`config.mk`:
```
export PLATFORM = ihp-sg13g2
export DESIGN_NAME = svm_chunk_accum
export DESIGN_NICKNAME = d
export VERILOG_FILES = /design/src/rtl/svm_pkg.sv /design/src/rtl/fp_arith.sv /design/src/rtl/svm_chunk_accum.sv
export SDC_FILE = /design/constraint.sdc
export NUM_CORES = 1
export LEC_CHECK = 0
export BUFFER_PORTS_ARGS = -buffer_cell sg13g2_buf_2
export CORE_MARGIN = 20
export CORE_UTILIZATION = 55
export CTS_CLUSTER_SIZE = 6
export DETAILED_ROUTE_END_ITERATION = 16
export PLACE_DENSITY = 0.78
export SLEW_MARGIN = 20
export SYNTH_ARGS = -nofsm -noshare
export SYNTH_HDL_FRONTEND = slang
export SYNTH_SLANG_ARGS = --single-unit
```
`constraint.sdc`:
```
create_clock -name clk -period 10.55 [get_ports clk]
set_clock_uncertainty 0.15 [all_clocks]
set_input_delay 3.165 -clock clk [delete_from_list [all_inputs] [get_ports clk]]
set_output_delay 3.165 -clock clk [all_outputs]
set_load 0.05 [all_outputs]
```
`src/rtl/svm_pkg.sv`:
```
// Shared constants and types for the SVM dot-product chunk accumulator.
package svm_pkg;

  localparam int DATA_WIDTH = 32;

  localparam logic FP_OP_ADD = 1'b0;
  localparam logic FP_OP_SUB = 1'b1;

  typedef enum logic [1:0] {
    IDLE      = 2'd0,
    WAIT_PART = 2'd1,
    ADD       = 2'd2,
    DONE      = 2'd3
  } accum_state_t;

endpackage

```
`src/rtl/fp_arith.sv`:
```
// Two-stage IEEE-754 single-precision add/sub unit.
// Denormals flush to zero and the result is truncated, not rounded.
module fp_arith
  import svm_pkg::*;
(
  input  logic                  clk,
  input  logic                  rst_n,
  input  logic                  en,
  input  logic                  op_sel,
  input  logic [DATA_WIDTH-1:0] data_1,
  input  logic [DATA_WIDTH-1:0] data_2,
  output logic [DATA_WIDTH-1:0] data_accum_o,
  output logic                  data_o_vld
);

  logic [DATA_WIDTH-1:0] opA_q, opB_q, sum_q, sum_d;
  logic                  opSub_q, stage1Vld_q, outVld_q;

  logic              signA, signB, bigS, smallS;
  logic [7:0]        expA, expB, bigE, smallE, expDiff;
  logic [23:0]       manA, manB, bigM, smallM;
  logic [25:0]       bigExt, smallExt;
  logic [26:0]       mag;
  logic signed [9:0] resE;

  always_ff @(posedge clk or negedge rst_n) begin
    if (!rst_n) begin
      opA_q       <= '0;
      opB_q       <= '0;
      opSub_q     <= 1'b0;
      stage1Vld_q <= 1'b0;
      outVld_q    <= 1'b0;
      sum_q       <= '0;
    end else begin
      stage1Vld_q <= en;
      outVld_q    <= stage1Vld_q;
      if (en) begin
        opA_q   <= data_1;
        opB_q   <= data_2;
        opSub_q <= op_sel;
      end
      if (stage1Vld_q) begin
        sum_q <= sum_d;
      end
    end
  end

  // Align the smaller magnitude to the larger, add or subtract, then renormalize.
  always_comb begin
    signA = opA_q[31];
    signB = opB_q[31] ^ (opSub_q == FP_OP_SUB);
    expA  = opA_q[30:23];
    expB  = opB_q[30:23];
    manA  = (expA == 8'd0) ? 24'd0 : {1'b1, opA_q[22:0]};
    manB  = (expB == 8'd0) ? 24'd0 : {1'b1, opB_q[22:0]};

    if ({expB, manB} > {expA, manA}) begin
      bigS = signB; bigE = expB; bigM = manB;
      smallS = signA; smallE = expA; smallM = manA;
    end else begin
      bigS = signA; bigE = expA; bigM = manA;
      smallS = signB; smallE = expB; smallM = manB;
    end

    expDiff  = bigE - smallE;
    bigExt   = {bigM, 2'b00};
    smallExt = (expDiff > 8'd25) ? 26'd0 : ({smallM, 2'b00} >> expDiff);

    if (bigS == smallS) begin
      mag = {1'b0, bigExt} + {1'b0, smallExt};
    end else begin
      mag = {1'b0, bigExt} - {1'b0, smallExt};
    end

    resE = $signed({2'b00, bigE});
    if (mag[26]) begin
      mag  = mag >> 1;
      resE = resE + 10'sd1;
    end
    for (int i = 0; i < 25; i++) begin
      if (!mag[25] && (mag != 27'd0)) begin
        mag  = mag << 1;
        resE = resE - 10'sd1;
      end
    end

    if ((mag == 27'd0) || (bigE == 8'd0) || (resE <= 10'sd0)) begin
      sum_d = '0;
    end else if (resE >= 10'sd255) begin
      sum_d = {bigS, 8'hFF, 23'd0};
    end else begin
      sum_d = {bigS, resE[7:0], mag[24:2]};
    end
  end

  assign data_accum_o = sum_q;
  assign data_o_vld   = outVld_q;

endmodule

```
`src/rtl/svm_chunk_accum.sv`:
```
// Combines num_chunks partial sums from the vector adder tree into one
// floating-point dot-product result using a single shared adder.
module svm_chunk_accum #(
  parameter int DATA_WIDTH = 32,
  parameter int CNT_W      = 8
) (
  input  logic                  clk,
  input  logic                  rst,
  input  logic                  start,
  input  logic [CNT_W-1:0]      num_chunks,
  input  logic [DATA_WIDTH-1:0] part_data,
  input  logic                  part_vld,
  output logic                  part_rdy,
  output logic [DATA_WIDTH-1:0] result,
  output logic                  result_vld,
  output logic                  busy,
  output logic                  err
);
  import svm_pkg::*;

  accum_state_t          state_q, state_d;
  logic [DATA_WIDTH-1:0] accum_q, accum_d;
  logic [DATA_WIDTH-1:0] partOp_q, partOp_d;
  logic [DATA_WIDTH-1:0] result_q, result_d;
  logic [CNT_W-1:0]      cnt_q, cnt_d, num_q, num_d, cntInc;
  logic                  addEn_q, addEn_d;
  logic                  err_q, err_d;
  logic                  rstN, addVld;
  logic [DATA_WIDTH-1:0] addSum;

  assign cntInc = cnt_q + CNT_W'(1);
  assign rstN   = ~rst;

  always_ff @(posedge clk or posedge rst) begin
    if (rst) begin
      state_q <= IDLE;
    end else begin
      state_q <= state_d;
    end
  end

  // The first chunk is loaded straight into the accumulator; later chunks go through the adder.
  always_comb begin
    state_d  = state_q;
    accum_d  = accum_q;
    partOp_d = partOp_q;
    cnt_d    = cnt_q;
    num_d    = num_q;
    addEn_d  = 1'b0;
    case (state_q)
      IDLE: begin
        if (start) begin
          num_d   = num_chunks;
          cnt_d   = '0;
          accum_d = '0;
          state_d = (num_chunks == '0) ? DONE : WAIT_PART;
        end
      end
      WAIT_PART: begin
        if (part_vld) begin
          if (cnt_q == '0) begin
            accum_d = part_data;
            cnt_d   = cntInc;
            if (cntInc == num_q) begin
              state_d = DONE;
            end
          end else begin
            partOp_d = part_data;
            addEn_d  = 1'b1;
            state_d  = ADD;
          end
        end
      end
      ADD: begin
        if (addVld) begin
          accum_d = addSum;
          cnt_d   = cntInc;
          state_d = (cntInc == num_q) ? DONE : WAIT_PART;
        end
      end
      DONE: begin
        state_d = IDLE;
      end
      default: begin
        state_d = IDLE;
      end
    endcase

    result_d = (state_d == DONE) ? accum_d : result_q;
    // A stray part_vld in IDLE wins over the clear from a simultaneous start.
    err_d = ((state_q == IDLE) && part_vld) ||
            (err_q && !((state_q == IDLE) && start));
  end

  always_comb begin
    part_rdy   = (state_q == WAIT_PART);
    result_vld = (state_q == DONE);
    busy       = (state_q != IDLE);
    result     = result_q;
    err        = err_q;
  end

  always_ff @(posedge clk or posedge rst) begin
    if (rst) begin
      accum_q  <= '0;
      partOp_q <= '0;
      result_q <= '0;
      cnt_q    <= '0;
      num_q    <= '0;
      addEn_q  <= 1'b0;
      err_q    <= 1'b0;
    end else begin
      accum_q  <= accum_d;
      partOp_q <= partOp_d;
      result_q <= result_d;
      cnt_q    <= cnt_d;
      num_q    <= num_d;
      addEn_q  <= addEn_d;
      err_q    <= err_d;
    end
  end

  fp_arith u_adder (
    .clk          (clk),
    .rst_n        (rstN),
    .en           (addEn_q),
    .op_sel       (FP_OP_ADD),
    .data_1       (accum_q),
    .data_2       (partOp_q),
    .data_accum_o (addSum),
    .data_o_vld   (addVld)
  );

endmodule

```
==> results of run 1 <==
-- final cells by class --
type | count | area (sq um) | area share
clock buffer | 49 | 2220 | 0.0419
clock inverter | 1 | 7.26 | 0.000137
inverter | 111 | 610 | 0.0115
multi-input combinational | 3271 | 34800 | 0.657
sequential | 214 | 10500 | 0.198
timing repair buffer | 616 | 4870 | 0.0918
-- metal layers --
layer   vias to the layer above  GRT usage
Metal3                     2408      0.217
Metal1                    15000          -
Metal5                        -    0.00109
Metal4                      117     0.0111
Metal2                    15200      0.325
-- flip-flops by register name, summed over array words and instances, names as in the netlist, 8 cells and up --
signal and count:
accum_q 32, partOp_q 32, u_adder.opA_q 32, cnt_q 8
u_adder.opB_q 32, result 32, num_q 8, u_adder.data_accum_o 32
-- cells by family after synthesis --
kind of cell / count (synthesis) / synth area share
buffers and inverters: 759 / 0.137
muxes: 275 / 0.0994
AOI/OAI and AO/OA: 1089 / 0.216
DFF: 214 / 0.201
and+or+nand+nor: 1769 / 0.309
xor gates and xnor gates: 138 / 0.0383
-- path summary, 6_finish.rpt --
check                                         startpoint                                  end  slack [ns]  depth (start not counted)
min reg2reg                            addEn_q$_DFF_PP0_        u_adder.stage1Vld_q$_DFF_PP0_        0.12                          0
max in group asynchronous                            rst        u_adder.opA_q[31]$_DFFE_PP0P_        6.11                          6
max reg2reg                u_adder.opB_q[30]$_DFFE_PP0P_  u_adder.data_accum_o[6]$_DFFE_PP0P_        0.32                         58
min                                    addEn_q$_DFF_PP0_        u_adder.stage1Vld_q$_DFF_PP0_        0.12                          0
max                        u_adder.opB_q[30]$_DFFE_PP0P_  u_adder.data_accum_o[6]$_DFFE_PP0P_        0.32                         58
min in group asynchronous                            rst               result[14]$_DFFE_PP0P_        3.03                          2
-- synth_stat cells --
master,instances
nand3_1,183
or3_2,1
inv_2,1
inv_1,110
nand2b_1,107
a21oi_1,309
and3_2,8
a22oi_1,123
buf_2,158
buf_16,4
nor2_2,11
buf_8,37
mux2_1,263
nor3_2,16
buf_1,336
nand2_2,9
and2_1,128
nand3b_1,23
nand2_1,434
buf_4,113
or2_1,47
or3_1,30
and2_2,1
mux4_1,10
nor3_1,116
or4_1,30
and4_1,33
mux2_2,2
a221oi_1,123
nor2_1,306
xor2_1,41
nor2b_1,61
nor4_2,20
nand4_1,99
o21ai_1,405
a21o_1,113
and3_1,43
a21oi_2,16
nor4_1,63
xnor2_1,97
dfrbpq_1,214
-- repair_timing --
item	4_1_cts	5_1_grt
setup buffers	10	141
endpoints found under the hold margin	0	0
endpoints found under the setup margin	25	32
pin swaps	6	85
gates resized for setup	1	63
-- stage by stage --
step,worst slack (ns),cell area [sq um],utilization,setup TNS (ns)
after floorplan,2.07,52300,-,0
after global placement,-0.119,49200,0.529,-1.46
after detailed placement,-0.398,49200,0.529,-7.55
after CTS,0.0130,51500,0.554,0
after global routing,-0.173,53000,0.570,-2.55
final,0.324,53000,0.570,0
-- worst reg2reg max path, delay by kind of cell, from the launching register on --
kind	cells	stage delay, ns
buffers and inverters	13	1.92
muxes	1	0.15
AOI/OAI and AO/OA	14	2.78
xor gates and xnor gates	6	0.87
DFF	1	0.28
and+or+nand+nor	24	3.97
-- layout by cell type (no fill, tap or decap), drive strengths merged --
| cell | n |
|---|---|
| nor2 | 317 |
| and4 | 33 |
| xnor2 | 97 |
| inv | 112 |
| buf | 665 |
| or4 | 30 |
| or3 | 31 |
| a22oi | 123 |
| or2 | 47 |
| nand3 | 183 |
| nor2b | 61 |
| xor2 | 41 |
| nand2 | 443 |
| a21oi | 325 |
| o21ai | 405 |
| and2 | 129 |
| nand2b | 107 |
| a221oi | 123 |
| and3 | 51 |
| nand3b | 23 |
| mux4 | 10 |
| nor3 | 132 |
| nor4 | 83 |
| nand4 | 99 |
| a21o | 113 |
| dfrbpq | 214 |
| mux2 | 265 |
==> flow_metrics.tcl, run 1 <==
set metrics [dict create \
    holdWs_ns 0.116 \
    place_congestion 0.596 \
    crit_type "reg2reg" \
    arrival_ns 10.20 \
    setup_viol 0 \
    synth_top_area_frac 0.201 \
    drt_iter0_drc 2968 \
    gr-usage-all-layers 0.136 \
    dp_cells 4061 \
    synth_nets 4288 \
    worstPathBufferInverterCount 13 \
    synthCells 4244 \
    drt-vias-per-instance 7.68 \
    antenna_found_initial 0 \
    timing.max_cap.violations 0 \
    yosys_warnings 1 \
    start_util 0.562 \
    hp-class "reg2reg" \
    grt.overflow.total 0 \
    status "finished clean" \
    wl_metal2_um 59800 \
    grt_first_pass_wirelength_um 201000 \
    rows 80 \
    clock_path_buffers 3 \
    fillerInstances 5269 \
    synth-seq-cells 214 \
    synthDistinctLibCells 41 \
    fmax_mhz 97.8 \
    cts_hold_buf 0 \
    period_needed_ns 10.23 \
    worstSkewPairLatency_ns 0.27 \
    dr_wl_metal4_um 15100 \
    worst_slew_pin_slew_ns 0.539 \
    coreArea_sq_mm 0.0930 \
    synth.cell_area_sq_mm 0.0523 \
    final_max_slew_viol_count 0 \
    wl_per_cell_um 31.7 \
    fin_nets 4303 \
    cpPeakStageDelay_ns 0.38 \
    grt_pass1_vias 29200 \
    drv_fanout 0 \
    syn_area_per_cell_sq_um 12.3 \
    slew_headroom 0.785 \
    ios 80 \
    clk_pin_slew_ns 0.02 \
    hold_viol 0 \
    wl_metal3_um 59500 \
    maxUsedRoutingLayer "Metal5" \
    drive_above_1_share 0.0756 \
    drtAntennaViolNets 0 \
    die_area_sq_mm 0.121 \
    yosys-top-cells-area "dfrbpq_1 (20%), mux2_1 (9.1%), o21ai_1 (7.0%), nand2_1 (6.0%), a21oi_1 (5.4%)" \
    worst_ep_required_time_ns 10.53 \
    drt_first_pass_iters 5 \
    fin_crit_sh 0.969 \
    cp-start-kind "register" \
    end_kind "register" \
    clock_sinks 214 \
    synth_top_area_cell "dfrbpq_1" \
    ctsRootBufferMaster "buf_16" \
    cts_tree "built" \
    grt_max_degree 9 \
    synthToLayoutAreaGrowth_pct 1.43 \
    hpwl_um 107000 \
    path_max_fanout 8 \
    antenna_cells 0 \
    crit_slowest_cell "or4_2" \
    fp.dieW_um 348 \
    vias 32700 \
    taps 0 \
    drt_wl_total_um 135000 \
    fin_cells 4262 \
    cts_made_buffers 45 \
    route.detailed.drc 0 \
    io_buffers 79 \
    path_delay_family "simple AND/OR/NAND/NOR gates" \
    dieHeight_um 348 \
    seq_area_frac_synth 0.201 \
    cts_max_level 3 \
]
Power of run 1 is left out: the tool's default activity adds up to more than one toggle a clock period on the data nets, which glitch-free logic cannot reach.
==> run 2, diff against run 1 <==
CORE_UTILIZATION = 40   (was 55)
PLACE_DENSITY = 0.61   (was 0.78)
SYNTH_HIERARCHICAL = 1   (was not set)
==> run 2 against run 1 <==
Compared with the run above: utilization fell by 15 points; critical path depth rose by 2; worst setup slack improved by 0.14 ns; cell area rose by 9.1%.
==> flow_metrics.tcl, run 2 <==
set metrics [dict create \
    status "finished clean" \
    synthTopCellsByCount "o21ai_1 (458), nand2_1 (431), nor2_1 (348), buf_1 (347), a21oi_1 (290)" \
    antenna_cells 0 \
    hold_start "u_adder/data_accum_o[26]$_DFFE_PN0P_" \
    clock_sinks 215 \
    synth_nets 4680 \
    taps 0 \
    synth.cell_area_sq_mm 0.0566 \
    grt_first_pass_wirelength_um 234000 \
    drtAntennaViolNets 0 \
    drv_fanout 0 \
    dieHeight_um 416 \
    cts_max_level 3 \
    grt_pass1_vias 33600 \
    drive_above_1_share 0.0800 \
    crit_type "reg2reg" \
    grt.overflow.total 0 \
    ctsRootBufferMaster "buf_16" \
    drt_wl_total_um 159000 \
    cts_tree "built" \
    hold_viol 0 \
    clk_pin_slew_ns 0.02 \
    whs_endpoint "u_adder/data_accum_o[26]$_DFFE_PN0P_" \
    path_max_fanout 8 \
    synth_top_area_cell "dfrbpq_1" \
    setup_viol 0 \
    start_util 0.406 \
    fin_cells 4748 \
    synth.most_common_cell "o21ai_1" \
    synthCells 4636 \
    place_congestion 0.565 \
    drt_iter0_drc 2843 \
    drt_first_pass_iters 5 \
    r2r-end "u_adder/data_accum_o[6]$_DFFE_PN0P_" \
    route.detailed.drc 0 \
    synth_top_area_frac 0.186 \
    synthToLayoutAreaGrowth_pct 2.25 \
    gr-usage-all-layers 0.113 \
    worstSkewPairLatency_ns 0.26 \
    synth-seq-cells 215 \
    end_kind "register" \
    hpwl_um 132000 \
    worstPathBufferInverterCount 16 \
    cpPeakStageDelay_ns 0.37 \
    io_buffers 79 \
    yosys_warnings 4 \
    tns_ns 0 \
    ios 80 \
    slew_headroom 0.737 \
    cp-start-kind "register" \
    timing.max_cap.violations 0 \
    grt_max_degree 9 \
    final_cell_area_sq_mm 0.0578 \
    drt-vias-per-instance 7.48 \
    vias 35500 \
    seq_area_frac_synth 0.186 \
    min_delay_path_depth 2 \
    coreArea_sq_mm 0.139 \
    wl_per_cell_um 33.5 \
    crit_slowest_cell "a221oi_1" \
    rr_startpoint "u_adder/opA_q[26]$_DFFE_PN0P_" \
    holdWs_ns 0.145 \
    clock_path_buffers 3 \
    worst_slew_pin_slew_ns 0.659 \
    period_needed_ns 10.08 \
    rr_worst_depth 60 \
    cts_made_buffers 45 \
    fmax_mhz 99.2 \
    antenna_found_initial 0 \
    yosys-top-cells-area "dfrbpq_1 (19%), o21ai_1 (7.3%), mux2_1 (6.4%), nand2_1 (5.5%), a21oi_1 (4.7%)" \
    synth_flop_cell "dfrbpq_1" \
    syn_area_per_cell_sq_um 12.2 \
    path_delay_family "compound AO/OA/AOI/OAI gates" \
    arrival_ns 10.06 \
    r2r_slack_ns 0.47 \
    place_area_sq_mm 0.0535 \
    layout_common_cells "buf_1 (610), o21ai_1 (458), nand2_1 (426)" \
    fin_nets 4789 \
    synthDistinctLibCells 42 \
    worst_ep_required_time_ns 10.52 \
    hp-class "reg2reg" \
    fin_crit_sh 0.956 \
    final_common_cell "buf_1" \
    final_max_slew_viol_count 0 \
    dp_cells 4504 \
    die_area_sq_mm 0.173 \
    fp.dieW_um 416 \
    rows 98 \
]
-- run 2: cell type report --
cell class | count | area (sq um)
tie | 1 | 7.26
fill | 9045 | 81400
multi-input combinational | 3563 | 38100
clock buffer | 49 | 2220
timing repair buffer | 800 | 6320
inverter | 119 | 648
clock inverter | 1 | 5.44
sequential | 215 | 10500
-- run 2: logic make-up after synthesis --
logic type,synth area share
DFF,0.186
AOI/OAI and AO/OA,0.221
other,0.000128
muxes,0.0773
xor gates and xnor gates,0.0354
buffers and inverters,0.147
and+or+nand+nor,0.333
-- run 2: tightest hold or removal path, stage by stage (launching register included) --
cell	delay [ns]
dfrbpq_1	0.17
nand2b_1	0.05
o21ai_1	0.04
-- run 2: repair_timing --
item | in CTS | in global routing
resized for setup | 2 | 97
pin swaps | 11 | 113
gates cloned | 0 | 0
setup buffers | 14 | 180
hold buffers | 0 | 0
setup endpoints to repair | 30 | 32
-- run 2: routing by layer --
metal	global-route usage	routed length [um]	up-vias
Metal1	-	-	16700
Metal2	0.253	70300	17000
Metal3	0.197	75800	1778
Metal4	0.00810	12800	41
Metal5	0	272	-
-- run 2: how the worst max path moves through the flow --
stage	start	endpoint	slack [ns]	cells past startpoint
3_3_place_gp	u_adder/opA_q[24]$_DFFE_PN0P_	u_adder/data_accum_o[5]$_DFFE_PN0P_	-0.18	52
4_1_cts	u_adder/opA_q[24]$_DFFE_PN0P_	u_adder/data_accum_o[6]$_DFFE_PN0P_	0.009	56
3_5_place_dp	u_adder/opB_q[30]$_DFFE_PN0P_	u_adder/data_accum_o[6]$_DFFE_PN0P_	-0.30	51
5_1_grt	u_adder/opB_q[29]$_DFFE_PN0P_	u_adder/data_accum_o[6]$_DFFE_PN0P_	-0.11	59
6_report	u_adder/opA_q[26]$_DFFE_PN0P_	u_adder/data_accum_o[6]$_DFFE_PN0P_	0.47	60
2_1_floorplan	u_adder/opB_q[27]$_DFFE_PN0P_	u_adder/data_accum_o[3]$_DFFE_PN0P_	2.24	67
-- run 2: metrics by stage --
stage                     setup WS (ns)   util
after floorplan                    2.24      -
after global placement           -0.178  0.384
after detailed placement         -0.305  0.384
after CTS                       0.00927  0.402
after global routing             -0.108  0.415
final                             0.466  0.415
Power of run 2 is left out for the same reason.
==> run 3, diff against run 2 <==
CTS_BUF_LIST = sg13g2_buf_8   (was not set)
==> run 3 against run 2 <==
Compared with the run above: first-iteration DRC count increased by 0.18%; non-clock buffer count unchanged; flip-flop and latch count unchanged; wire length about the same; count of clock-buffer cells in the layout unchanged.
==> flow_metrics.tcl, run 3 (same netlist as run 2, synthesis figures left out) <==
set metrics [dict create \
    dr_wl_metal4_um 12600 \
    cpPeakStageDelay_ns 0.33 \
    whs_endpoint "u_adder/opB_q[2]$_DFFE_PN0P_" \
    fin_nets 4789 \
    grt_max_degree 9 \
    status "finished clean" \
    ios 80 \
    grt_pass1_vias 33600 \
    path_max_fanout 8 \
    min_delay_path_depth 2 \
    arrival_ns 10.05 \
    clock_sinks 215 \
    route.detailed.drc 0 \
    postLayoutCoreUtil 0.408 \
    crit_type "reg2reg" \
    hpwl_um 132000 \
    drt_wl_total_um 159000 \
    cts_made_buffers 45 \
    taps 0 \
    final_max_slew_viol_count 0 \
    drtAntennaViolNets 0 \
    grt_first_pass_wirelength_um 234000 \
    cts_tree "built" \
    ctsRootBufferMaster "buf_8" \
    clk_pin_slew_ns 0.03 \
    wl_metal3_um 76000 \
    wl_metal2_um 70300 \
    timing.max_cap.violations 0 \
    rr_worst_depth 57 \
    hold_viol 0 \
    start_util 0.406 \
    cts_hold_buf 0 \
    slew_headroom 0.735 \
    wl_per_cell_um 33.5 \
    cts_max_level 3 \
    worstSkewPairLatency_ns 0.29 \
    drt_first_pass_iters 7 \
    place_congestion 0.565 \
    clock_path_buffers 3 \
    drive_above_1_share 0.0800 \
    setup_viol 0 \
    r2r-end "u_adder/data_accum_o[6]$_DFFE_PN0P_" \
    layout_common_cells "buf_1 (609), o21ai_1 (458), nand2_1 (426)" \
    gr-usage-all-layers 0.113 \
    hold_start "partOp_q[2]$_DFFE_PP0P_" \
    crit_slowest_cell "o21ai_1" \
    drv_fanout 0 \
    maxUsedRoutingLayer "Metal5" \
    antenna_cells 0 \
    drt-vias-per-instance 7.45 \
    synthToLayoutAreaGrowth_pct 0.430 \
    fmax_mhz 99.4 \
    end_kind "register" \
    io_buffers 79 \
    rows 98 \
    cp-start-kind "register" \
    cp-startpoint "u_adder/opA_q[26]$_DFFE_PN0P_" \
    die_area_sq_mm 0.173 \
    r2r_slack_ns 0.49 \
    final_cell_area_sq_mm 0.0568 \
    grt.overflow.total 0 \
    fp.dieW_um 416 \
    dieHeight_um 416 \
    antenna_found_initial 0 \
    crit_path_frequent_cell "buf_1" \
    vias 35400 \
    worst_slew_pin_slew_ns 0.664 \
    worst_ep_required_time_ns 10.55 \
    place_area_sq_mm 0.0535 \
    coreArea_sq_mm 0.139 \
    period_needed_ns 10.06 \
    final_common_cell "buf_1" \
    rr_startpoint "u_adder/opA_q[26]$_DFFE_PN0P_" \
    hp-class "reg2reg" \
    fin_crit_sh 0.953 \
    drt_iter0_drc 2848 \
]
==> run 3: cell count changes in the layout (fill, tap and decap cells not counted), moves of 2 or more <==
cell,before,now
buf_16,49,0
buf_2,165,163
buf_8,4,55
nand2b_1,115,117
nand2b_2,7,5
==> run 3: how the worst max path moves through the flow <==
stage                                                to  slack, ns  cells after the start
detailed placement  u_adder/data_accum_o[6]$_DFFE_PN0P_      -0.30                     51
global route        u_adder/data_accum_o[6]$_DFFE_PN0P_      -0.09                     59
floorplan           u_adder/data_accum_o[3]$_DFFE_PN0P_       2.24                     67
global placement    u_adder/data_accum_o[5]$_DFFE_PN0P_      -0.18                     52
CTS                 u_adder/data_accum_o[6]$_DFFE_PN0P_      0.005                     56
finish              u_adder/data_accum_o[6]$_DFFE_PN0P_       0.49                     57
==> run 3: layout make-up <==
class	instances	area, sq um
flip-flops and latches	215	10500
clock inverters	1	5.44
multi-input cells	3563	38100
repair buffers	800	6360
fillers	9134	82400
clock buffers	49	1160
inverters	119	648
tie cells	1	7.26
==> run 3: repair_timing <==
item                                    CTS  global route
pin swaps                                11           118
resized for setup                         2            97
hold endpoints to repair                  0             0
endpoints found under the setup margin   30            32
setup buffers                            15           179
==> run 3: through the flow <==
stage | setup TNS [ns] | setup slack, ns | hold slack [ns] | cells
6_report | 0 | 0.494 | 0.141 | 4748
2_1_floorplan | 0 | 2.24 | 0.0411 | 4636
3_5_place_dp | -6.07 | -0.305 | 0.128 | 4504
4_1_cts | 0 | 0.00483 | 0.143 | 4569
5_1_grt | -0.741 | -0.0949 | 0.154 | 4748
3_3_place_gp | -2.73 | -0.178 | 0.132 | 4504
==> run 3: worst max-delay path: cells and delay by family (launching register included) <==
family,cells,cell delay [ns]
flops,1,0.24
simple gates,22,4.16
compound gates,17,2.84
xor+xnor,3,0.38
mux,1,0.22
buf+inv,14,1.92
==> run 3: layer usage <==
metal,global-route usage,vias up
Metal1,-,16700
Metal5,0,-
Metal2,0.253,16900
Metal4,0.00764,41
Metal3,0.197,1725
Power of run 3 is left out for the same reason.
